## src/rtl/gs_banded_register_file_pkg.sv

```systemverilog
// Shared types and helpers for the Gauss-Seidel banded operand store.
// Contents: FSM state enum, address-width helper, edge tap-mask function.
package gs_banded_register_file_pkg;

  typedef enum logic [1:0] {
    ST_IDLE = 2'd0,
    ST_RUN  = 2'd1,
    ST_DONE = 2'd2
  } gs_state_t;

  // Width of a row/address counter for an n-entry store (at least 1 bit).
  function automatic int addr_w(input int n);
    int w;
    if (n > 1) begin
      w = $clog2(n);
    end else begin
      w = 1;
    end
    return w;
  endfunction

  // True when row+off lies inside the matrix, i.e. the tap is not edge-masked.
  function automatic logic tap_ok(input int row, input int off, input int n);
    logic ok;
    if ((row + off >= 0) && (row + off < n)) begin
      ok = 1'b1;
    end else begin
      ok = 1'b0;
    end
    return ok;
  endfunction

endpackage

```

## src/rtl/gs_banded_register_file_tap_select.sv

```systemverilog
// Combinational gather of the 2*BAND neighbour taps for one row.
// Ports:
//   x        in  stored solution vector (flop array)
//   row      in  row being issued
//   fwd_en   in  a writeback of row-1 lands this cycle
//   fwd_data in  the value being written back
//   x_lo     out slice k = x[row-1-k] (0 past the top edge), slice 0 bypassed
//   x_hi     out slice k = x[row+1+k] (0 past the bottom edge)
module gs_banded_register_file_tap_select
  import gs_banded_register_file_pkg::*;
#(
  parameter int N    = 16,
  parameter int BAND = 3,
  parameter int X_W  = 32,
  parameter int AW   = 4
) (
  input  logic [X_W-1:0]      x [N],
  input  logic [AW-1:0]       row,
  input  logic                fwd_en,
  input  logic [X_W-1:0]      fwd_data,
  output logic [BAND*X_W-1:0] x_lo,
  output logic [BAND*X_W-1:0] x_hi
);

  int row_i_s;
  int lo_i_s;
  int hi_i_s;

  // Edge-masked tap gather; the slice-0 bypass only applies when the tap is in range.
  always_comb begin
    x_lo    = '0;
    x_hi    = '0;
    row_i_s = int'(row);
    lo_i_s  = 0;
    hi_i_s  = 0;
    for (int k = 0; k < BAND; k++) begin
      lo_i_s = row_i_s - 1 - k;
      hi_i_s = row_i_s + 1 + k;
      if (tap_ok(row_i_s, -1 - k, N)) begin
        if ((k == 0) && fwd_en) begin
          x_lo[k*X_W +: X_W] = fwd_data;
        end else begin
          x_lo[k*X_W +: X_W] = x[AW'(lo_i_s)];
        end
      end else begin
        x_lo[k*X_W +: X_W] = '0;
      end
      if (tap_ok(row_i_s, 1 + k, N)) begin
        x_hi[k*X_W +: X_W] = x[AW'(hi_i_s)];
      end else begin
        x_hi[k*X_W +: X_W] = '0;
      end
    end
  end

endmodule

```

## src/rtl/gs_banded_register_file.sv

```systemverilog
// Operand store for the Gauss-Seidel solver: loads b, streams rows with banded
// x neighbours, accepts in-order writebacks, runs a set number of sweeps.
// Ports:
//   clk_in/rst_n_in                      clock, async active-low reset
//   b_valid_in/b_in/b_ready_out          b load stream (IDLE only)
//   iter_max_in                          sweep count, latched on last b word
//   row_valid_out/row_ready_in           row issue handshake
//   row_idx_out/b_out/x_lo_out/x_hi_out  issued row operands (0 when not valid)
//   x_valid_in/x_in                      writeback of oldest outstanding row
//   sweep_out/done_out/clear_in          progress, completion, return to IDLE
//   rd_addr_in/rd_data_out               combinational x readout
//   err_out                              sticky stray-writeback flag
module gs_banded_register_file
  import gs_banded_register_file_pkg::*;
#(
  parameter  int N      = 16,
  parameter  int BAND   = 3,
  parameter  int B_W    = 16,
  parameter  int X_W    = 32,
  parameter  int ITER_W = 8,
  localparam int AW     = addr_w(N)
) (
  input  logic                clk_in,
  input  logic                rst_n_in,
  input  logic                b_valid_in,
  input  logic [B_W-1:0]      b_in,
  output logic                b_ready_out,
  input  logic [ITER_W-1:0]   iter_max_in,
  output logic                row_valid_out,
  input  logic                row_ready_in,
  output logic [AW-1:0]       row_idx_out,
  output logic [B_W-1:0]      b_out,
  output logic [BAND*X_W-1:0] x_lo_out,
  output logic [BAND*X_W-1:0] x_hi_out,
  input  logic                x_valid_in,
  input  logic [X_W-1:0]      x_in,
  output logic [ITER_W-1:0]   sweep_out,
  output logic                done_out,
  input  logic                clear_in,
  input  logic [AW-1:0]       rd_addr_in,
  output logic [X_W-1:0]      rd_data_out,
  output logic                err_out
);

  localparam logic [AW-1:0] LAST_ROW = AW'(N - 1);

  gs_state_t             state_r, state_next_s;
  logic [B_W-1:0]        b_r [N];
  logic [X_W-1:0]        x_r [N];
  logic [AW-1:0]         ld_cnt_r, row_r, wr_ptr_r;
  logic [ITER_W-1:0]     iter_r, sweep_r;
  logic                  outst_r, err_r;
  logic                  b_hs_s, last_b_s, stop_s, row_valid_s, issue_s;
  logic                  wb_s, last_wb_s, clear_s;
  logic [BAND*X_W-1:0]   lo_s, hi_s;

  // Handshake and hazard decode; at most one row is ever outstanding.
  always_comb begin
    b_hs_s      = (state_r == ST_IDLE) && b_valid_in;
    last_b_s    = b_hs_s && (ld_cnt_r == LAST_ROW);
    stop_s      = (sweep_r == iter_r);
    row_valid_s = (state_r == ST_RUN) && !stop_s && (!outst_r || x_valid_in);
    issue_s     = row_valid_s && row_ready_in;
    wb_s        = x_valid_in && outst_r;
    last_wb_s   = wb_s && stop_s && (wr_ptr_r == LAST_ROW);
    clear_s     = (state_r == ST_DONE) && clear_in;
  end

  // Next-state logic.
  always_comb begin
    state_next_s = state_r;
    case (state_r)
      ST_IDLE: begin
        if (last_b_s) state_next_s = ST_RUN;
        else          state_next_s = ST_IDLE;
      end
      ST_RUN: begin
        if (last_wb_s) state_next_s = ST_DONE;
        else           state_next_s = ST_RUN;
      end
      ST_DONE: begin
        if (clear_in) state_next_s = ST_IDLE;
        else          state_next_s = ST_DONE;
      end
      default: state_next_s = ST_IDLE;
    endcase
  end

  // State register.
  always_ff @(posedge clk_in or negedge rst_n_in) begin
    if (!rst_n_in) state_r <= ST_IDLE;
    else           state_r <= state_next_s;
  end

  // b and x storage; clear wipes x but keeps b until the next load.
  always_ff @(posedge clk_in or negedge rst_n_in) begin
    if (!rst_n_in) begin
      for (int i = 0; i < N; i++) begin
        b_r[i] <= '0;
        x_r[i] <= '0;
      end
    end else if (clear_s) begin
      for (int i = 0; i < N; i++) x_r[i] <= '0;
    end else begin
      if (b_hs_s) b_r[ld_cnt_r] <= b_in;
      if (wb_s)   x_r[wr_ptr_r] <= x_in;
    end
  end

  // Load, issue, writeback and sweep counters.
  always_ff @(posedge clk_in or negedge rst_n_in) begin
    if (!rst_n_in) begin
      ld_cnt_r <= '0;
      row_r    <= '0;
      wr_ptr_r <= '0;
      iter_r   <= '0;
      sweep_r  <= '0;
      outst_r  <= 1'b0;
    end else if (clear_s) begin
      ld_cnt_r <= '0;
      row_r    <= '0;
      wr_ptr_r <= '0;
      iter_r   <= '0;
      sweep_r  <= '0;
      outst_r  <= 1'b0;
    end else if (b_hs_s) begin
      if (last_b_s) begin
        ld_cnt_r <= '0;
        row_r    <= '0;
        wr_ptr_r <= '0;
        sweep_r  <= '0;
        outst_r  <= 1'b0;
        // A zero sweep request still runs one sweep.
        iter_r   <= (iter_max_in == '0) ? ITER_W'(1) : iter_max_in;
      end else begin
        ld_cnt_r <= ld_cnt_r + AW'(1);
      end
    end else begin
      if (issue_s) begin
        if (row_r == LAST_ROW) begin
          row_r   <= '0;
          sweep_r <= sweep_r + ITER_W'(1);
        end else begin
          row_r   <= row_r + AW'(1);
        end
      end
      if (wb_s) begin
        wr_ptr_r <= (wr_ptr_r == LAST_ROW) ? '0 : wr_ptr_r + AW'(1);
      end
      // Issue and writeback together leave the outstanding count unchanged.
      if (issue_s && !wb_s)      outst_r <= 1'b1;
      else if (wb_s && !issue_s) outst_r <= 1'b0;
      else                       outst_r <= outst_r;
    end
  end

  // Sticky error: a writeback arrived with no row outstanding.
  always_ff @(posedge clk_in or negedge rst_n_in) begin
    if (!rst_n_in)                   err_r <= 1'b0;
    else if (x_valid_in && !outst_r) err_r <= 1'b1;
    else                             err_r <= err_r;
  end

  gs_banded_register_file_tap_select #(
    .N    (N),
    .BAND (BAND),
    .X_W  (X_W),
    .AW   (AW)
  ) u_tap_select (
    .x        (x_r),
    .row      (row_r),
    .fwd_en   (wb_s),
    .fwd_data (x_in),
    .x_lo     (lo_s),
    .x_hi     (hi_s)
  );

  // Output drive; row operands are zeroed whenever no row is offered.
  always_comb begin
    b_ready_out   = (state_r == ST_IDLE);
    done_out      = (state_r == ST_DONE);
    row_valid_out = row_valid_s;
    sweep_out     = sweep_r;
    err_out       = err_r;
    if (row_valid_s) begin
      row_idx_out = row_r;
      b_out       = b_r[row_r];
      x_lo_out    = lo_s;
      x_hi_out    = hi_s;
    end else begin
      row_idx_out = '0;
      b_out       = '0;
      x_lo_out    = '0;
      x_hi_out    = '0;
    end
    if ({1'b0, rd_addr_in} < (AW + 1)'(N)) begin
      rd_data_out = x_r[rd_addr_in];
    end else begin
      rd_data_out = '0;
    end
  end

endmodule
```

## config.mk

```make
export PLATFORM = ihp-sg13g2
export DESIGN_NAME = gs_banded_register_file
export DESIGN_NICKNAME = d
export VERILOG_FILES = /design/src/rtl/gs_banded_register_file_pkg.sv /design/src/rtl/gs_banded_register_file_tap_select.sv /design/src/rtl/gs_banded_register_file.sv
export SDC_FILE = /design/constraint.sdc
export NUM_CORES = 2
export LEC_CHECK = 0
export BUFFER_PORTS_ARGS = -buffer_cell sg13g2_buf_2
export CORE_MARGIN = 18
export CORE_UTILIZATION = 35
export DETAILED_ROUTE_END_ITERATION = 16
export GPL_ROUTABILITY_DRIVEN = 0
export SLEW_MARGIN = 30
export SYNTH_ARGS = -nofsm -noshare
export SYNTH_HDL_FRONTEND = slang
export SYNTH_SLANG_ARGS = --single-unit
```

## constraint.sdc

```tcl
create_clock -name clk_in -period 1.2 [get_ports clk_in]
set_input_delay 0.06 -clock clk_in [delete_from_list [all_inputs] [get_ports clk_in]]
set_output_delay 0.06 -clock clk_in [all_outputs]
set_load 0.03 [all_outputs]
```

==> results_dict.tcl <==
set metrics [dict create \
    detailroute.via_count 44916 \
    chipWidth_um 569 \
    run_status "finished, violations left" \
    critical_path.slowest_cell "dfrbpq_2" \
    critical_path_arrival_ns 2.24 \
    drive_gt1_frac 0.272 \
    grt_pass1_wl_um 400000 \
    fp-row-count 140 \
    num-fill-cells 15492 \
    timing_worst_setup_path_type "reg2reg" \
    clock_path_buffers 3 \
    synth-main-ff-cell "dfrbpq_1" \
    yosys_register_bits 800 \
    metal4_wire_len_um 15400 \
    worst_clock_skew_ns 0.0139 \
    postSynthNetCount 4909 \
    clkSinkCount 800 \
    die_y_um 569 \
    remaining_drc_errors 0 \
    max-slew-margin-rel 0.852 \
    drv.max_cap_violation_count 0 \
    cts_htree_levels 4 \
    count_of_mapped_cells_out_of_synthesis 4843 \
    worst_r2r_path_cells 25 \
    reg2reg_from "row_r[0]" \
    worst_setup_path_start_kind "register" \
    pins_over_their_fanout_limit 1 \
    critPathBufInv 21 \
    critical_path.max_stage_delay_ns 0.20 \
    worstHoldPathType "in2async" \
    ir_drop_worst_vdd_mv 54.8 \
    timing.hold.ws_ns 0.187 \
    leading_cell_type_in_the_layout_fill_and_taps_excluded "nand2_1" \
    critical-path-top-delay-family "buffers and inverters" \
    cts.root.buffer_cell "buf_16" \
    maxUsedRoutingLayer "Metal5" \
    worst_slack_ns -0.789 \
    routed_via_density 7.28 \
    area_growth_pct 28.9 \
    grt_max_degree 17 \
    numCtsBuffers 117 \
    totalPowerFinal_mw 182 \
    layout_worst_path_cycle_share 1.66 \
    pin_count 322 \
    design.final.nets 6228 \
    critical_path.endpoint "row_r[2]" \
    violations "max-fanout violations, negative setup slack" \
    tightest_slew_ns 0.370 \
    cp_num_cells 25 \
    crit_path_most_repeated_cell "buf_1" \
    rsz0062_at_grt "yes" \
    crit_path_start "row_r[0]" \
    antenna_cells_inserted 0 \
    layout.cells.most_common_list "nand2_1 (1,040), mux2_1 (825), dfrbpq_1 (764)" \
    ant_nets 0 \
    globalRouteTotalUtil 0.109 \
    grt_pass1_vias 46240 \
    tritoncts "built" \
    fin_crit_ns 1.99 \
    dpl.hpwl_um 223000 \
    crit_required_ns 1.45 \
    power_dens_cells_mw_per_mm2 1420 \
    drtIter0Drc 3351 \
    worstSkewPairLatency_ns 0.39 \
    synth.distinct_cells 37 \
    routedWlPerCell_um 45.7 \
    crit_fanout 5 \
    firstDrtPassIters 5 \
    worst_r2r_dst "row_r[2]" \
    worst_setup_path_end_kind "register" \
    grt_antenna_before_repair 2 \
    final_hold_viol_count 0 \
    metal2Wirelength_um 139000 \
    number_of_endpoints_failing_setup_at_the_final_stage 1005 \
    r2r_slack_ns -0.79 \
    synth.avg_cell_area_sq_um 20.5 \
    syn-cell-area_sq_mm 0.0993 \
    cts.reportedPaths.clkPinSlew_ns 0.03 \
    synth.yosys.warnings 1 \
    tap-cell-count 0 \
    drt-total-wl_um 282000 \
    globalRouteOverflowTotal 0 \
    metal3RoutedLength_um 127000 \
    die_outline_area_sq_mm 0.323 \
    leakagePower_nw 10900 \
    maxClockFrequency_mhz 503 \
    place.port_buffers 321 \
    floorplan.core_area_sq_mm 0.282 \
    report.final.slew_viol_count 0 \
    seq_area_frac_synth 0.395 \
    starting_density 0.352 \
]
-- Yosys cell counts, types with 4 or more instances --
cell type,count,area [sq um]
mux4_1,528,20100
buf_1,166,1200
buf_4,133,1930
nor4_2,32,697
buf_8,93,2190
xor2_1,11,160
nand2_1,1055,7660
buf_16,8,363
dfrbpq_1,800,39200
a21oi_1,522,4740
nand2_2,11,120
xnor2_1,11,160
o21ai_1,21,191
nand4_1,9,98.0
nor4_1,4,43.5
nor2b_1,167,1520
nand2b_1,12,109
inv_1,24,131
a22oi_1,11,119
mux2_1,834,15100
and2_1,26,236
nor3_2,6,98.0
nor3_1,4,36.3
buf_2,190,1720
nor2_1,131,951
nand3_1,12,109
-- layout make-up --
cell class              instances  area, sq um  share of cell area
repair buffers               1790        29400               0.229
inverters                      27          176             0.00137
flip-flops and latches        800        39300               0.307
clock buffers                 129         5850              0.0457
multi-input cells            3426        53400               0.417
-- per-stage QoR --
| stage | cell area, sq um | utilization | cells | TNS (ns) | setup WS (ns) |
|---|---|---|---|---|---|
| after floorplan | 101000 | - | 4843 | -11.05 | -0.126 |
| after global placement | 115000 | 0.409 | 5882 | -136.81 | -0.430 |
| after detailed placement | 115000 | 0.409 | 5885 | -171.66 | -0.542 |
| after global routing | 128000 | 0.454 | 6172 | -401.45 | -0.942 |
| final | 128000 | 0.454 | 6172 | -280.13 | -0.789 |
| after CTS | 127000 | 0.451 | 6145 | -305.25 | -0.846 |
-- where the power goes --
part | total [mW] | switching [mW] | internal (mW)
Clock | 24.0 | 8.39 | 15.6
Sequential | 60.1 | 7.77 | 52.3
Combinational | 98.3 | 38.8 | 59.5
-- what timing repair did --
item | in CTS | in global routing
gates resized for setup | 581 | 121
hold buffers | 59 | 0
setup buffers | 77 | 34
setup endpoints to repair | 1007 | 1036
pin swaps | 28 | 19
endpoints found under the hold margin | 638 | 0
-- flip-flops by register name (all words and copies together) (netlist names) --
register / count
x_r: 512
b_r: 256
iter_r: 8
sweep_out: 8
ld_cnt_r: 4
row_r: 4
wr_ptr_r: 4
state_r: 2
err_out: 1
outst_r: 1
-- worst register-to-register path, delay by kind of cell, from the launching register on --
kind                   cells  stage delay (ns)
buffers and inverters     21             1.35
DFF                        1             0.20
and+or+nand+nor            2             0.13
AOI/OAI and AO/OA          2             0.17
-- logic make-up (layout without fill, tap and decap cells) --
kind of cell | Yosys count | in the layout | synth area share
compound gates | 557 | 557 | 0.0512
xor+xnor | 22 | 22 | 0.00322
buf+inv | 617 | 1946 | 0.0764
flops | 800 | 800 | 0.395
mux | 1362 | 1362 | 0.355
simple gates | 1485 | 1485 | 0.119
-- worst min-delay path by stage --
stage / from / to / slack (ns)
after floorplan: rst_n_in / b_r[0] / 0.16
after global placement: iter_max_in[2] / iter_r[2] / 0.26
after detailed placement: iter_max_in[7] / iter_r[7] / 0.26
after CTS: b_valid_in / b_r[197] / 0.06
after global routing: b_valid_in / b_r[197] / 0.07
final: rst_n_in / x_r[321] / 0.19
-- metal layers --
| metal | vias up | GRT usage |
|---|---|---|
| Metal4 | 34 | 0.00855 |
| Metal5 | - | 0.00153 |
| Metal1 | 21269 | - |
| Metal3 | 1642 | 0.178 |
| Metal2 | 21971 | 0.256 |
Note: power is estimated with default switching activity, not from simulation.
